--- src/rtl/axi_lite_pkg.sv ---
// Shared AXI4-Lite types and response codes used by the link and its endpoints.
package axi_lite_pkg;
  typedef logic [31:0] addr_t;
  typedef logic [31:0] data_t;
  typedef logic [3:0]  strb_t;
  typedef logic [1:0]  resp_t;

  localparam resp_t RESP_OKAY   = 2'b00;
  localparam resp_t RESP_SLVERR = 2'b10;
endpackage

--- src/rtl/axi_lite_if.sv ---
// AXI4-Lite link bundle: five channels with master and slave views.
interface axi_lite_if;
  import axi_lite_pkg::*;

  addr_t awaddr;
  logic  awvalid;
  logic  awready;
  data_t wdata;
  strb_t wstrb;
  logic  wvalid;
  logic  wready;
  logic  bvalid;
  logic  bready;
  resp_t bresp;
  addr_t araddr;
  logic  arvalid;
  logic  arready;
  logic  rvalid;
  logic  rready;
  data_t rdata;
  resp_t rresp;

  modport master (
    output awaddr, awvalid, wdata, wstrb, wvalid, bready, araddr, arvalid, rready,
    input  awready, wready, bvalid, bresp, arready, rvalid, rdata, rresp
  );

  modport slave (
    input  awaddr, awvalid, wdata, wstrb, wvalid, bready, araddr, arvalid, rready,
    output awready, wready, bvalid, bresp, arready, rvalid, rdata, rresp
  );
endinterface

--- src/rtl/axi_lite_slave_regs.sv ---
// AXI4-Lite slave register file: NUM_REGS byte-strobed 32-bit registers,
// SLVERR for accesses outside the register window.
module axi_lite_slave_regs
  import axi_lite_pkg::*;
#(
  parameter int unsigned NUM_REGS  = 8,
  parameter addr_t       BASE_ADDR = 32'h0000_0000
) (
  input  logic                   clk,
  input  logic                   rst,
  axi_lite_if.slave              s_axi_lite,
  output logic [NUM_REGS*32-1:0] reg_q,
  output logic [NUM_REGS-1:0]    reg_wr
);

  localparam int unsigned IDX_W = (NUM_REGS > 1) ? $clog2(NUM_REGS) : 1;
  localparam logic [32:0] SPAN  = 33'(NUM_REGS * 4);

  // 33-bit offset so addresses below BASE_ADDR wrap to a huge value and fail the compare.
  function automatic logic addr_in_range(input addr_t addr);
    logic [32:0] offset;
    offset = {1'b0, addr} - {1'b0, BASE_ADDR};
    return offset < SPAN;
  endfunction

  function automatic logic [IDX_W-1:0] addr_index(input addr_t addr);
    return IDX_W'((addr - BASE_ADDR) >> 2);
  endfunction

  function automatic data_t strobe_merge(input data_t old_word, input data_t new_word,
                                         input strb_t strb);
    data_t merged;
    for (int k = 0; k < 4; k++) begin
      merged[8*k +: 8] = strb[k] ? new_word[8*k +: 8] : old_word[8*k +: 8];
    end
    return merged;
  endfunction

  logic                aw_held_q, aw_held_d;
  addr_t               awaddr_q,  awaddr_d;
  logic                w_held_q,  w_held_d;
  data_t               wdata_q,   wdata_d;
  strb_t               wstrb_q,   wstrb_d;
  logic                bvalid_q,  bvalid_d;
  resp_t               bresp_q,   bresp_d;
  logic                rvalid_q,  rvalid_d;
  data_t               rdata_q,   rdata_d;
  resp_t               rresp_q,   rresp_d;
  logic [NUM_REGS-1:0] reg_wr_q,  reg_wr_d;
  data_t               regs_q [NUM_REGS];
  data_t               regs_d [NUM_REGS];

  logic                aw_hs_s, w_hs_s, ar_hs_s, commit_s, wr_ok_s, rd_ok_s;
  logic [IDX_W-1:0]    wr_idx_s, rd_idx_s;
  data_t               rd_word_s;

  assign s_axi_lite.awready = !aw_held_q && !bvalid_q && !rst;
  assign s_axi_lite.wready  = !w_held_q  && !bvalid_q && !rst;
  assign s_axi_lite.arready = !rvalid_q && !rst;
  assign s_axi_lite.bvalid  = bvalid_q;
  assign s_axi_lite.bresp   = bresp_q;
  assign s_axi_lite.rvalid  = rvalid_q;
  assign s_axi_lite.rdata   = rdata_q;
  assign s_axi_lite.rresp   = rresp_q;
  assign reg_wr             = reg_wr_q;

  for (genvar g = 0; g < NUM_REGS; g++) begin : g_flat
    assign reg_q[32*g +: 32] = regs_q[g];
  end

  assign aw_hs_s  = s_axi_lite.awvalid && s_axi_lite.awready;
  assign w_hs_s   = s_axi_lite.wvalid  && s_axi_lite.wready;
  assign ar_hs_s  = s_axi_lite.arvalid && s_axi_lite.arready;
  assign commit_s = aw_held_q && w_held_q;
  assign wr_ok_s  = addr_in_range(awaddr_q);
  assign wr_idx_s = addr_index(awaddr_q);
  assign rd_ok_s  = addr_in_range(s_axi_lite.araddr);
  assign rd_idx_s = addr_index(s_axi_lite.araddr);

  // Write path: collect AW and W independently, commit once both are held.
  always_comb begin
    aw_held_d = aw_held_q;
    awaddr_d  = awaddr_q;
    w_held_d  = w_held_q;
    wdata_d   = wdata_q;
    wstrb_d   = wstrb_q;
    bvalid_d  = bvalid_q;
    bresp_d   = bresp_q;
    regs_d    = regs_q;
    reg_wr_d  = '0;
    if (commit_s) begin
      aw_held_d = 1'b0;
      w_held_d  = 1'b0;
      bvalid_d  = 1'b1;
      if (wr_ok_s) begin
        bresp_d = RESP_OKAY;
        for (int i = 0; i < NUM_REGS; i++) begin
          if (wr_idx_s == IDX_W'(i)) begin
            regs_d[i]   = strobe_merge(regs_q[i], wdata_q, wstrb_q);
            reg_wr_d[i] = 1'b1;
          end else begin
            regs_d[i]   = regs_q[i];
          end
        end
      end else begin
        bresp_d = RESP_SLVERR;
      end
    end else begin
      if (aw_hs_s) begin
        aw_held_d = 1'b1;
        awaddr_d  = s_axi_lite.awaddr;
      end else begin
        aw_held_d = aw_held_q;
      end
      if (w_hs_s) begin
        w_held_d = 1'b1;
        wdata_d  = s_axi_lite.wdata;
        wstrb_d  = s_axi_lite.wstrb;
      end else begin
        w_held_d = w_held_q;
      end
      if (bvalid_q && s_axi_lite.bready) begin
        bvalid_d = 1'b0;
      end else begin
        bvalid_d = bvalid_q;
      end
    end
  end

  // Read path: sample the pre-commit register value on the AR handshake.
  always_comb begin
    rd_word_s = '0;
    for (int i = 0; i < NUM_REGS; i++) begin
      rd_word_s = (rd_idx_s == IDX_W'(i)) ? regs_q[i] : rd_word_s;
    end
    rvalid_d = rvalid_q;
    rdata_d  = rdata_q;
    rresp_d  = rresp_q;
    if (ar_hs_s) begin
      rvalid_d = 1'b1;
      if (rd_ok_s) begin
        rdata_d = rd_word_s;
        rresp_d = RESP_OKAY;
      end else begin
        rdata_d = '0;
        rresp_d = RESP_SLVERR;
      end
    end else if (rvalid_q && s_axi_lite.rready) begin
      rvalid_d = 1'b0;
    end else begin
      rvalid_d = rvalid_q;
    end
  end

  // State registers; reset drops any half-accepted write and pending responses.
  always_ff @(posedge clk) begin
    if (rst) begin
      aw_held_q <= 1'b0;
      awaddr_q  <= '0;
      w_held_q  <= 1'b0;
      wdata_q   <= '0;
      wstrb_q   <= '0;
      bvalid_q  <= 1'b0;
      bresp_q   <= RESP_OKAY;
      rvalid_q  <= 1'b0;
      rdata_q   <= '0;
      rresp_q   <= RESP_OKAY;
      reg_wr_q  <= '0;
      for (int i = 0; i < NUM_REGS; i++) begin
        regs_q[i] <= '0;
      end
    end else begin
      aw_held_q <= aw_held_d;
      awaddr_q  <= awaddr_d;
      w_held_q  <= w_held_d;
      wdata_q   <= wdata_d;
      wstrb_q   <= wstrb_d;
      bvalid_q  <= bvalid_d;
      bresp_q   <= bresp_d;
      rvalid_q  <= rvalid_d;
      rdata_q   <= rdata_d;
      rresp_q   <= rresp_d;
      reg_wr_q  <= reg_wr_d;
      regs_q    <= regs_d;
    end
  end

endmodule

--- src/flat_wrapper.sv ---
// flat-port wrapper written by rule: the top's interface ports become plain ports
module axi_lite_slave_regs_flat import axi_lite_pkg::*;
#(
  parameter int unsigned NUM_REGS  = 8,
  parameter addr_t       BASE_ADDR = 32'h0000_0000
)
  (clk, rst, reg_q, reg_wr, s_axi_lite_awaddr, s_axi_lite_awvalid, s_axi_lite_wdata, s_axi_lite_wstrb, s_axi_lite_wvalid, s_axi_lite_bready, s_axi_lite_araddr, s_axi_lite_arvalid, s_axi_lite_rready, s_axi_lite_awready, s_axi_lite_wready, s_axi_lite_bvalid, s_axi_lite_bresp, s_axi_lite_arready, s_axi_lite_rvalid, s_axi_lite_rdata, s_axi_lite_rresp);
  axi_lite_if s_axi_lite_i ();
  input  logic clk;
  input  logic rst;
  output logic [NUM_REGS*32-1:0] reg_q;
  output logic [NUM_REGS-1:0] reg_wr;
  input wire logic [$bits(s_axi_lite_i.awaddr)-1:0] s_axi_lite_awaddr;
  input wire logic [$bits(s_axi_lite_i.awvalid)-1:0] s_axi_lite_awvalid;
  input wire logic [$bits(s_axi_lite_i.wdata)-1:0] s_axi_lite_wdata;
  input wire logic [$bits(s_axi_lite_i.wstrb)-1:0] s_axi_lite_wstrb;
  input wire logic [$bits(s_axi_lite_i.wvalid)-1:0] s_axi_lite_wvalid;
  input wire logic [$bits(s_axi_lite_i.bready)-1:0] s_axi_lite_bready;
  input wire logic [$bits(s_axi_lite_i.araddr)-1:0] s_axi_lite_araddr;
  input wire logic [$bits(s_axi_lite_i.arvalid)-1:0] s_axi_lite_arvalid;
  input wire logic [$bits(s_axi_lite_i.rready)-1:0] s_axi_lite_rready;
  output wire logic [$bits(s_axi_lite_i.awready)-1:0] s_axi_lite_awready;
  output wire logic [$bits(s_axi_lite_i.wready)-1:0] s_axi_lite_wready;
  output wire logic [$bits(s_axi_lite_i.bvalid)-1:0] s_axi_lite_bvalid;
  output wire logic [$bits(s_axi_lite_i.bresp)-1:0] s_axi_lite_bresp;
  output wire logic [$bits(s_axi_lite_i.arready)-1:0] s_axi_lite_arready;
  output wire logic [$bits(s_axi_lite_i.rvalid)-1:0] s_axi_lite_rvalid;
  output wire logic [$bits(s_axi_lite_i.rdata)-1:0] s_axi_lite_rdata;
  output wire logic [$bits(s_axi_lite_i.rresp)-1:0] s_axi_lite_rresp;
  assign s_axi_lite_i.awaddr = s_axi_lite_awaddr;
  assign s_axi_lite_i.awvalid = s_axi_lite_awvalid;
  assign s_axi_lite_i.wdata = s_axi_lite_wdata;
  assign s_axi_lite_i.wstrb = s_axi_lite_wstrb;
  assign s_axi_lite_i.wvalid = s_axi_lite_wvalid;
  assign s_axi_lite_i.bready = s_axi_lite_bready;
  assign s_axi_lite_i.araddr = s_axi_lite_araddr;
  assign s_axi_lite_i.arvalid = s_axi_lite_arvalid;
  assign s_axi_lite_i.rready = s_axi_lite_rready;
  assign s_axi_lite_awready = s_axi_lite_i.awready;
  assign s_axi_lite_wready = s_axi_lite_i.wready;
  assign s_axi_lite_bvalid = s_axi_lite_i.bvalid;
  assign s_axi_lite_bresp = s_axi_lite_i.bresp;
  assign s_axi_lite_arready = s_axi_lite_i.arready;
  assign s_axi_lite_rvalid = s_axi_lite_i.rvalid;
  assign s_axi_lite_rdata = s_axi_lite_i.rdata;
  assign s_axi_lite_rresp = s_axi_lite_i.rresp;
  axi_lite_slave_regs #(.NUM_REGS(NUM_REGS), .BASE_ADDR(BASE_ADDR)) u_core (.clk(clk), .rst(rst), .s_axi_lite(s_axi_lite_i), .reg_q(reg_q), .reg_wr(reg_wr));
endmodule
--- config.mk ---
export PLATFORM = ihp-sg13g2
export DESIGN_NAME = axi_lite_slave_regs_flat
export DESIGN_NICKNAME = d
export VERILOG_FILES = /design/src/rtl/axi_lite_pkg.sv /design/src/rtl/axi_lite_if.sv /design/src/rtl/axi_lite_slave_regs.sv /design/src/flat_wrapper.sv
export SDC_FILE = /design/constraint.sdc
export NUM_CORES = 1
export LEC_CHECK = 0
export BUFFER_PORTS_ARGS = -buffer_cell sg13g2_buf_2
export CORE_MARGIN = 35
export CORE_UTILIZATION = 57
export DETAILED_ROUTE_END_ITERATION = 7
export GPL_TIMING_DRIVEN = 1
export PLACE_DENSITY = 0.83
export SYNTH_ARGS = -nofsm -noshare
export SYNTH_HDL_FRONTEND = slang
export SYNTH_SLANG_ARGS = --single-unit
--- constraint.sdc ---
create_clock -name clk -period 1.6 [get_ports clk]
set_input_delay 0 -clock clk [delete_from_list [all_inputs] [get_ports clk]]
set_output_delay 0 -clock clk [all_outputs]
set_load 0.02 [all_outputs]
==> run_results.csv, run 1 <==
group,metric,value,unit
die,fp.dieH,321.7,µm
sta,drv_fanout,0,
logic_synthesis,synth.top_cells.by_count,"433 x nand2_1, 368 x dfrbpq_1, 240 x nand2_2",
logic_synthesis,synthCells,1987,
logic_synthesis,yosysTopAreaCell,"dfrbpq_1",
sta,hold_viol_final,0,
worst_setup_path,start_kind,"register",
clocking,h-tree-depth,3,
die,core_area,0.06180,mm²
logic_synthesis,synth-seq-area-share,49.91,%
clocking,clockBufferDepth,3,
logic_synthesis,synth-main-ff-cell,"dfrbpq_1",
sta,max_slew_margin,82.66,%
placement,place_ws,0.006446,ns
final_layout,regArea,0.01803,mm²
logic_synthesis,ys_warn_count,1,
clocking,numCtsBuffers,55,
drt,metal4_length,6.720,mm
sta,final_max_slew_viol_count,0,
final_layout,drive_above_1_share,36.87,%
drt,drc,0,
logic_synthesis,synth_area,0.03612,mm²
drt,firstDrtPassIters,5,
run_status,status,"finished, final reports clean",
die,initial_utilization,58.45,%
logic_synthesis,ys_ff_latch,368,
drt,drt_iter0_drc,1458,
grt,grt_max_degree,9,
worst_setup_path,crit_family,"simple AND/OR/NAND/NOR gates",
final_layout,antennaDiodeCount,0,
worst_setup_path,crit_path_end_kind,"register",
die,nWellTaps,0,
grt,grt_first_pass_wirelength,148.4,mm
die,die-width,321.7,µm
power,max-vdd-ir-drop,0.01051,V
logic_synthesis,synthTopCellsByArea,"dfrbpq_1 50%, nand2_1 8.7%, a21oi_2 8.7%",
drt,num_vias,17620,
final_layout,nets,3042,
logic_synthesis,synth_most_common_cell,"nand2_1",
worst_setup_path,cpPeakStageDelay,0.28,ns
logic_synthesis,syn_avg_cell_area,18.18,µm²
sta,worst_pin_slew,0.4349,ns
drt,metal2_length,51.99,mm
drt,wl_metal3,47.52,mm
clocking,cts_tree,"done",
sta,max_freq,644.3,MHz
drt,finalWirelength,106.3,mm
grt,grt_use_total,12.86,%
final_layout,fin_area,0.04589,mm²
sta,period_minus_slack,1.552,ns
power,power_density,464.2,mW/mm²
worst_setup_path,slowest_stage,"or4_1",
grt,antenna_found_initial,0,
grt,grt_pass1_vias,17360,
final_layout,n_fill_cell,2607,
sta,finalSetupViolations,0,
clocking,clkLatencyLatePin,0.33,ns
drt,wl_per_cell,36.23,µm
placement,placed_area,0.04203,mm²
power,power_leakage,1326,nW
worst_setup_path,path_max_fanout,8,
placement,dpl.hpwl,83.46,mm
worst_setup_path,path_cells,"or4_1, or3_1, buf_8, buf_1, nor4_2, buf_2, nand2_2, a21oi_2",
clocking,clk_pin_slew,0.03,ns
drt,via_per_inst,6.004,
final_layout,multiInputGateArea,0.01519,mm²
min_path,hp-class,"primary input to register",
final_layout,area_growth,27.04,%
sta,skew,0.01397,ns
worst_setup_path,worstSetupPathType,"register to register",
drt,drtAntennaViolNets,0,
die,dieArea,0.1035,mm²
sta,min_period_over_period,97.00,%
worst_setup_path,crit_arrival,1.74,ns
clocking,clock-sinks,368,
grt,grt-ovfl-total,0,
logic_synthesis,synth_top_area_share,49.91,%
clocking,cts_root_buf,"buf_8",
placement,io_buffers,405,
placement,place.gp.congestion,0.6218,
worst_setup_path,required,1.79,ns
die,num_io_pins,412,
die,rows,65,
job,cap_violations,0,
sta,fin_ws,0.04804,ns
sta,grt_setup_unrepaired,"true",
logic_synthesis,synthDistinctLibCells,36,
worst_setup_path,worst-path-buf-inv,3,
sta,fin_hold_ws,0.08483,ns
## where the power goes
part	total (mW)	internal [mW]	switching [mW]
clock network	7.44	4.75	2.69
logic	1.25	0.468	0.781
registers	12.6	12.6	0.0450
total	21.3	17.8	3.52
## cell usage in the layout (no fill, tap or decap), types with 3 or more instances in the layout
master	netlist	routed
nor4_1	6	6
dlygate4sd3_1	0	77
buf_4	46	18
a21o_1	7	7
buf_16	3	48
nand2_1	433	428
a22oi_1	58	58
mux2_1	53	53
a21oi_1	119	113
a221oi_1	19	19
dfrbpq_1	368	368
nor2_1	33	33
o21ai_1	27	27
buf_2	72	474
nor4_2	40	40
nand3_1	40	40
and2_1	11	10
nor2b_1	15	15
buf_1	76	167
a21oi_2	216	222
or4_1	3	3
mux4_1	24	24
nand2_2	240	245
buf_8	35	28
inv_1	19	19
nand4_1	3	3
tiehi	1	368
nor3_1	6	5
nand2b_1	4	4
## flip-flops by register name, summed over array words and instances (netlist names), 4 cells and up
name	flops
u_core.wstrb_q	4
u_core.reg_q	256
u_core.wdata_q	32
u_core.s_axi_lite.rdata	32
u_core.reg_wr	8
u_core.awaddr_q	30
## cell families (layout without fill, tap and decap cells)
| logic type | Yosys count | count (layout) | synth area share, % |
|---|---|---|---|
| flops | 368 | 368 | 49.91 |
| compound gates | 446 | 446 | 15.10 |
| mux | 77 | 77 | 5.194 |
| other cells | 2 | 370 | 0.04019 |
| buf+inv | 252 | 832 | 8.163 |
| simple gates | 842 | 842 | 21.59 |
## final timing paths
kind,startpoint,to,slack [ns],cells past startpoint
min,s_axi_lite_araddr[3],u_core.s_axi_lite.rdata[15]$_SDFFE_PP0P_,0.08,4
min reg2reg,u_core.s_axi_lite.rdata[7]$_SDFFE_PP0P_,u_core.s_axi_lite.rdata[7]$_SDFFE_PP0P_,0.28,2
max reg2reg,u_core.awaddr_q[20]$_SDFFE_PP0P_,u_core.reg_q[173]$_SDFFE_PP0P_,0.05,8
max,u_core.awaddr_q[20]$_SDFFE_PP0P_,u_core.reg_q[173]$_SDFFE_PP0P_,0.05,8
## worst register-to-register path, stage delays in order, from the launching register on
cell	delay, ns
dfrbpq_1	0.17
or4_1	0.28
or3_1	0.23
buf_8	0.11
buf_1	0.09
nor4_2	0.19
buf_2	0.18
nand2_2	0.08
a21oi_2	0.09
## layout make-up
type	count	area share, %
inverter	20	0.2491
multi-input combinational	1365	33.11
timing repair buffer	755	16.30
sequential	368	39.29
tie	370	5.852
clock buffer	57	5.207
## through the flow
| step | TNS [ns] | total power [mW] | utilization, % | cells |
|---|---|---|---|---|
| 3_5_place_dp | 0 | 13.76 | 68.01 | 2796 |
| 6_report | 0 | 21.30 | 74.26 | 2935 |
| 5_1_grt | -0.01325 | 21.67 | 74.26 | 2935 |
| 2_1_floorplan | 0 | 13.55 | - | 2355 |
| 4_1_cts | 0 | 21.20 | 73.91 | 2929 |
| 3_3_place_gp | 0 | 13.73 | 68.01 | 2796 |
## timing repair
| item | 4_1_cts | 5_1_grt |
|---|---|---|
| setup buffers | 0 | 5 |
| endpoints found under the setup margin | 7 | 234 |
| hold buffers | 76 | 1 |
| cloned | 0 | 0 |
| pin swaps | 1 | 9 |
| endpoints found under the hold margin | 69 | 1 |
| gates resized for setup | 4 | 29 |
## metal layers
layer | GRT usage (%) | up-vias | share of wire [%]
Metal5 | 0 | - | 0.097
Metal4 | 1.000 | 17 | 6.3
Metal3 | 20.58 | 761 | 45
Metal2 | 30.94 | 8317 | 49
Metal1 | - | 8528 | -
Power figures use the tool's default switching activity.
==> inputs of run 2 (changes only) <==
BUFFER_PORTS_ARGS = not set   (was -buffer_cell sg13g2_buf_2)
CAP_MARGIN = 20   (was not set)
CORE_UTILIZATION = 60   (was 57)
DONT_BUFFER_PORTS = 1   (was not set)
PLACE_DENSITY = 0.79   (was 0.83)
==> run 2 against run 1 <==
  * The run now ends with hold timing, fanout limit unresolved
  * Setup slack got worse by 0.012 ns
  * Cell area decreased by 7.8%
  * First-iteration DRC count decreased by 16%
  * Worst hold slack got worse by 0.20 ns
  * Clock-buffer cell count unchanged
  * Register-to-register slack about the same
  * Wire length decreased by 2.5%
  * Sequential power about the same
  * Total power decreased by 0.93%
  * Via count decreased by 8.5%
  * Critical path type unchanged
==> run_results.csv, run 2 (same netlist as run 1, synthesis figures left out) <==
group,metric,value,unit
worst_setup_path,crit_arrival,1.77,ns
final_layout,drive_above_1_share,26.30,%
run_status,status,"complete, but fails checks",
die,fp.dieH,315.4,µm
clocking,clk_pin_slew,0.03,ns
min_path,hp-class,"primary input to register",
sta,skew,0.01000,ns
clocking,numCtsBuffers,55,
final_layout,fin_cells,2487,
worst_setup_path,crit_path_end_kind,"register",
grt,grt.metal4_usage,0.8176,%
drt,finalWirelength,103.6,mm
die,nWellTaps,0,
placement,dpl.hpwl,74.48,mm
grt,top_usage_layer,"Metal2",
die,initial_utilization,60.88,%
clocking,cts_root_buf,"buf_8",
run_status,violations,"hold timing, fanout limit",
placement,dp.cells,2305,
die,dieArea,0.09946,mm²
sta,final_max_slew_viol_count,0,
placement,io_buffers,0,
clocking,h-tree-depth,3,
clocking,clockBufferDepth,3,
drt,via_per_inst,6.486,
sta,fin_hold_ws,-0.1113,ns
grt,grt_use_metal2,30.75,%
worst_setup_path,path_max_fanout,6,
final_layout,layout_commonest_cell,"nand2_1",
grt,metal3_usage,20.93,%
sta,hold_viol_final,59,
drt,num_vias,16130,
die,die-width,315.4,µm
drt,metal4_length,5.933,mm
final_layout,area_growth,17.08,%
placement,place.gp.congestion,0.6178,
worst_setup_path,worstSetupPathType,"register to register",
sta,drv_fanout,2,
worst_setup_path,crit_path_start,"u_core.s_axi_lite.bvalid$_SDFFE_PP0P_",
worst_setup_path,reg2reg_from,"u_core.s_axi_lite.bvalid$_SDFFE_PP0P_",
job,cap_violations,0,
clocking,clkLatencyLatePin,0.33,ns
grt,grt_use_total,12.87,%
sta,min_period_over_period,97.76,%
power,power.total,21.11,mW
drt,drtAntennaViolNets,0,
die,num_io_pins,412,
min_path,hold_start,"rst",
clocking,clock-sinks,368,
sta,grt_setup_unrepaired,"true",
sta,max_slew_margin,66.60,%
grt,antenna_found_initial,0,
final_layout,largest_register_ffs,256,
drt,metal2_length,50.84,mm
grt,grt_first_pass_wirelength,140.7,mm
clocking,cts_tree,"done",
grt,grt_pass1_vias,15680,
sta,worst_pin_slew,0.8374,ns
final_layout,final_cell_mix,"431 x nand2_1, 368 x dfrbpq_1, 368 x tiehi",
power,max-vdd-ir-drop,0.01400,V
drt,drc,0,
die,rows,64,
final_layout,nets,2594,
drt,wl_per_cell,41.67,µm
grt,grt_max_degree,334,
grt,grt-ovfl-total,0,
drt,drt_iter0_drc,1228,
sta,period_minus_slack,1.564,ns
worst_setup_path,start_kind,"register",
sta,finalSetupViolations,0,
final_layout,n_fill_cell,2526,
drt,wl_metal3,46.75,mm
die,core_area,0.05934,mm²
sta,max_freq,639.3,MHz
power,power_density,499.0,mW/mm²
drt,firstDrtPassIters,5,
worst_setup_path,required,1.80,ns
power,power_leakage,1360,nW
final_layout,antennaDiodeCount,0,
## run 2: cell types whose count changed in the layout (fill, tap and decap cells not counted), moves of 3 or more
cell,delta
buf_1,-63
dlygate4sd3_1,+36
buf_2,-432
nand2_2,-3
buf_8,+5
nand2_1,+3
a21oi_2,-6
buf_4,+5
a21oi_1,+6
## run 2: worst paths after layout
check,cells after the start,to,slack (ns)
max,7,u_core.awaddr_q[12]$_SDFFE_PP0P_,0.04
min,1,u_core.reg_q[163]$_SDFFE_PP0P_,-0.11
max reg2reg,7,u_core.awaddr_q[12]$_SDFFE_PP0P_,0.04
min reg2reg,2,u_core.awaddr_q[19]$_SDFFE_PP0P_,0.29
## run 2: stage by stage
| step | utilization, % | worst slack [ns] | instance area [µm²] | hold WS, ns | setup TNS [ns] |
|---|---|---|---|---|---|
| after floorplan | - | 0.2764 | 38790 | 0.1058 | 0 |
| after CTS | 70.47 | 0.004077 | 41820 | -0.1104 | 0 |
| after detailed placement | 63.55 | 0.006024 | 37710 | 0.1130 | 0 |
| after global routing | 71.28 | -0.06159 | 42290 | -0.06778 | -0.7614 |
| after global placement | 63.55 | 0.03306 | 37710 | 0.1086 | 0 |
| final | 71.28 | 0.03586 | 42290 | -0.1113 | 0 |
## run 2: metal layers
layer   share of wire (%)  vias to the layer above
Metal5               0.11                        -
Metal1                  -                     7633
Metal3                 45                      724
Metal4                5.7                       10
Metal2                 49                     7764
## run 2: what timing repair did
action                                  CTS  global route
gates resized for setup                   1            36
setup buffers                             0             9
hold endpoints to repair                139            27
pin swaps                                 0             9
hold buffers                            105             9
cloned                                    0             0
endpoints found under the setup margin    2           293
## run 2: worst max-delay path: stages (launching register included)
cell and delay (ns):
dfrbpq_1 0.26, nor3_1 0.20, buf_2 0.17, nand2_2 0.13
buf_1 0.15, nand2_1 0.08, a21oi_1 0.07, dlygate4sd3_1 0.39
## run 2: power by group
part | internal [mW] | switching, mW
Combinational | 0.401 | 0.617
Clock | 4.75 | 2.73
Sequential | 12.6 | 0.0468
## run 2: layout make-up
class	count	area, µm²	area share, %
Sequential cell	368	18030	42.63
Timing Repair Buffer	307	3926	9.284
Multi-Input combinational cell	1365	15150	35.82
Clock buffer	57	2390	5.650
Tie cell	370	2685	6.349
Inverter	20	114.3	0.2703
==> inputs of run 3 (changes only) <==
ABC_AREA = 1   (was not set)
PLACE_DENSITY = 0.78   (was 0.79)
==> run 3 against run 2 <==
  * The flow now finishes without violations
  * Clock-buffer cell count did not move
  * Combinational power is 23% higher
  * Cell area grew 9.6%
  * Worst hold slack improved by 0.16 ns
  * Clock skew barely moved
  * Critical endpoint is now u_core.reg_q[136]$_SDFFE_PP0P_
==> run_results.csv, run 3 <==
group,metric,value,unit
drt,num_vias,20070,
drt,drc,0,
final_layout,layout.core_utilization,70.62,%
sta,finalSetupViolations,0,
clocking,cts_tree,"done",
die,initial_utilization,61.48,%
logic_synthesis,yosys.area_share.simple,35.47,%
run_status,status,"finished, final reports clean",
die,die-width,329.4,µm
drt,firstDrtPassIters,7,
logic_synthesis,synth_most_common_cell,"nand2_1",
logic_synthesis,synthTopCellsByArea,"dfrbpq_1 45%, nand2_1 8.5%, nor2b_2 7.3%",
clocking,clock-sinks,368,
die,rows,67,
drt,finalWirelength,114.2,mm
sta,final_max_slew_viol_count,0,
grt,antenna_found_initial,0,
clocking,clockBufferDepth,3,
sta,drv_fanout,0,
min_path,hp-class,"primary input to register",
drt,drtAntennaViolNets,0,
final_layout,largest_register_ffs,256,
logic_synthesis,synth_top_area_share,44.67,%
sta,finalSetupTns,0,ns
sta,hold_viol_final,0,
sta,max_slew_margin,79.47,%
clocking,clkLatencyLatePin,0.34,ns
placement,io_buffers,0,
logic_synthesis,synth_comb_area_leader,"simple AND/OR/NAND/NOR gates",
drt,via_per_inst,6.211,
logic_synthesis,syn_avg_cell_area,15.84,µm²
placement,dpl.hpwl,89.95,mm
worst_setup_path,required,1.82,ns
die,nWellTaps,0,
job,cap_violations,0,
sta,period_minus_slack,1.511,ns
clocking,cts_root_buf,"buf_8",
drt,drt_iter0_drc,1632,
logic_synthesis,synthDistinctLibCells,29,
final_layout,final_cell_mix,"472 x nand2_1, 368 x tiehi, 367 x dfrbpq_1",
logic_synthesis,synth_area,0.04036,mm²
final_layout,n_fill_cell,2976,
logic_synthesis,synth-seq-area-share,44.67,%
worst_setup_path,start_kind,"register",
worst_setup_path,reg2reg_from,"u_core.awaddr_q[20]$_SDFFE_PP0P_",
grt,grt-ovfl-total,0,
logic_synthesis,muxShareOfSynthArea,0,%
logic_synthesis,synth-main-ff-cell,"dfrbpq_1",
die,core_area,0.06565,mm²
power,power.total,21.38,mW
final_layout,antennaDiodeCount,0,
placement,placed_area,0.04245,mm²
grt,grt_max_degree,33,
worst_setup_path,crit_arrival,1.73,ns
clocking,h-tree-depth,3,
final_layout,layout_commonest_cell,"nand2_1",
drt,wl_per_cell,35.34,µm
placement,dp.cells,3081,
worst_setup_path,worstSetupPathType,"register to register",
logic_synthesis,synth_compound_area_share,7.090,%
logic_synthesis,ys_warn_count,1,
worst_setup_path,crit_path_end_kind,"register",
logic_synthesis,synthCells,2548,
grt,grt_use_total,13.17,%
grt,grt_pass1_vias,18750,
sta,grt_setup_unrepaired,"false",
logic_synthesis,synthXorXnorAreaFrac,0,%
final_layout,area_growth,14.87,%
min_path,hold_start,"rst",
grt,grt_first_pass_wirelength,158.7,mm
final_layout,nets,3339,
logic_synthesis,yosysTopAreaCell,"dfrbpq_1",
power,max-vdd-ir-drop,0.01196,V
clocking,clk_pin_slew,0.03,ns
sta,min_period_over_period,94.41,%
die,fp.dieH,329.4,µm
power,power_leakage,1539,nW
sta,skew,0.01029,ns
worst_setup_path,path_max_fanout,8,
sta,worst_pin_slew,0.5147,ns
final_layout,fin_cells,3232,
power,power_density,461.1,mW/mm²
sta,max_freq,662.0,MHz
final_layout,drive_above_1_share,23.33,%
die,num_io_pins,412,
worst_setup_path,crit_path_start,"u_core.awaddr_q[20]$_SDFFE_PP0P_",
final_layout,fin_area,0.04636,mm²
logic_synthesis,synth.top_cells.by_count,"474 x nand2_1, 368 x dfrbpq_1, 258 x nand4_1",
clocking,numCtsBuffers,55,
placement,place.gp.congestion,0.6078,
logic_synthesis,ys_ff_latch,368,
die,dieArea,0.1085,mm²
-- run 3: timing repair --
item / CTS / global route
hold endpoints to repair: 101 / 4
cloned: 0 / 0
setup buffers: 0 / 1
pin swaps: 0 / 3
setup endpoints to repair: 7 / 43
resized for setup: 1 / 17
hold buffers: 86 / 1
-- run 3: layer usage --
metal / vias to the layer above / global-route usage [%] / wire [µm]
Metal1: 9549 / - / -
Metal2: 9283 / 32.02 / 53910
Metal3: 1221 / 21.04 / 50740
Metal4: 21 / 0.7480 / 9434
Metal5: - / 0 / 122
-- run 3: report_power, final --
part	total, mW	switching (mW)	internal [mW]
clock network	7.47	2.72	4.75
registers	12.7	0.0480	12.6
logic	1.25	0.862	0.384
total	21.4	3.63	17.7
-- run 3: cell type report --
| type | instances | area (µm²) | share of cell area [%] |
|---|---|---|---|
| flip-flops and latches | 368 | 18030 | 38.89 |
| inverters | 202 | 1198 | 2.583 |
| clock buffers | 57 | 2390 | 5.154 |
| repair buffers | 491 | 4868 | 10.50 |
| tie cells | 370 | 2685 | 5.792 |
| multi-input cells | 1744 | 17190 | 37.08 |
-- run 3: path summary, 6_finish.rpt --
kind         slack [ns]  cells after the start                          endpoint
min                0.04                      4  u_core.awaddr_q[23]$_SDFFE_PP0P_
max reg2reg        0.09                     12    u_core.reg_q[136]$_SDFFE_PP0P_
max                0.09                     12    u_core.reg_q[136]$_SDFFE_PP0P_
min reg2reg        0.28                      2   u_core.wdata_q[14]$_SDFFE_PP0P_
-- run 3: worst max-delay path: stages, from the launching register on --
cell and delay [ns]:
dfrbpq_1 0.18, nor2_2 0.07, nand2_2 0.08, nor2_2 0.09, nand2_2 0.06, nor2_2 0.13
buf_8 0.13, buf_1 0.16, buf_1 0.12, nand3_1 0.09, buf_4 0.14, nand2b_2 0.03
nor2b_2 0.10
-- run 3: per-stage QoR --
step / hold WS (ns) / worst slack [ns]
final: 0.04485 / 0.08936
after floorplan: 0.08115 / 0.4573
after global routing: 0.01736 / 0.004794
after CTS: 0.006500 / 0.006664
after detailed placement: 0.09024 / -0.01930
after global placement: 0.08275 / 0.1447
-- run 3: kinds of logic (layout without fill, tap and decap cells) --
group / after synthesis / count (layout)
other cells: 2 / 370
buf+inv: 434 / 750
compound gates: 298 / 298
simple gates: 1446 / 1446
flops: 368 / 368
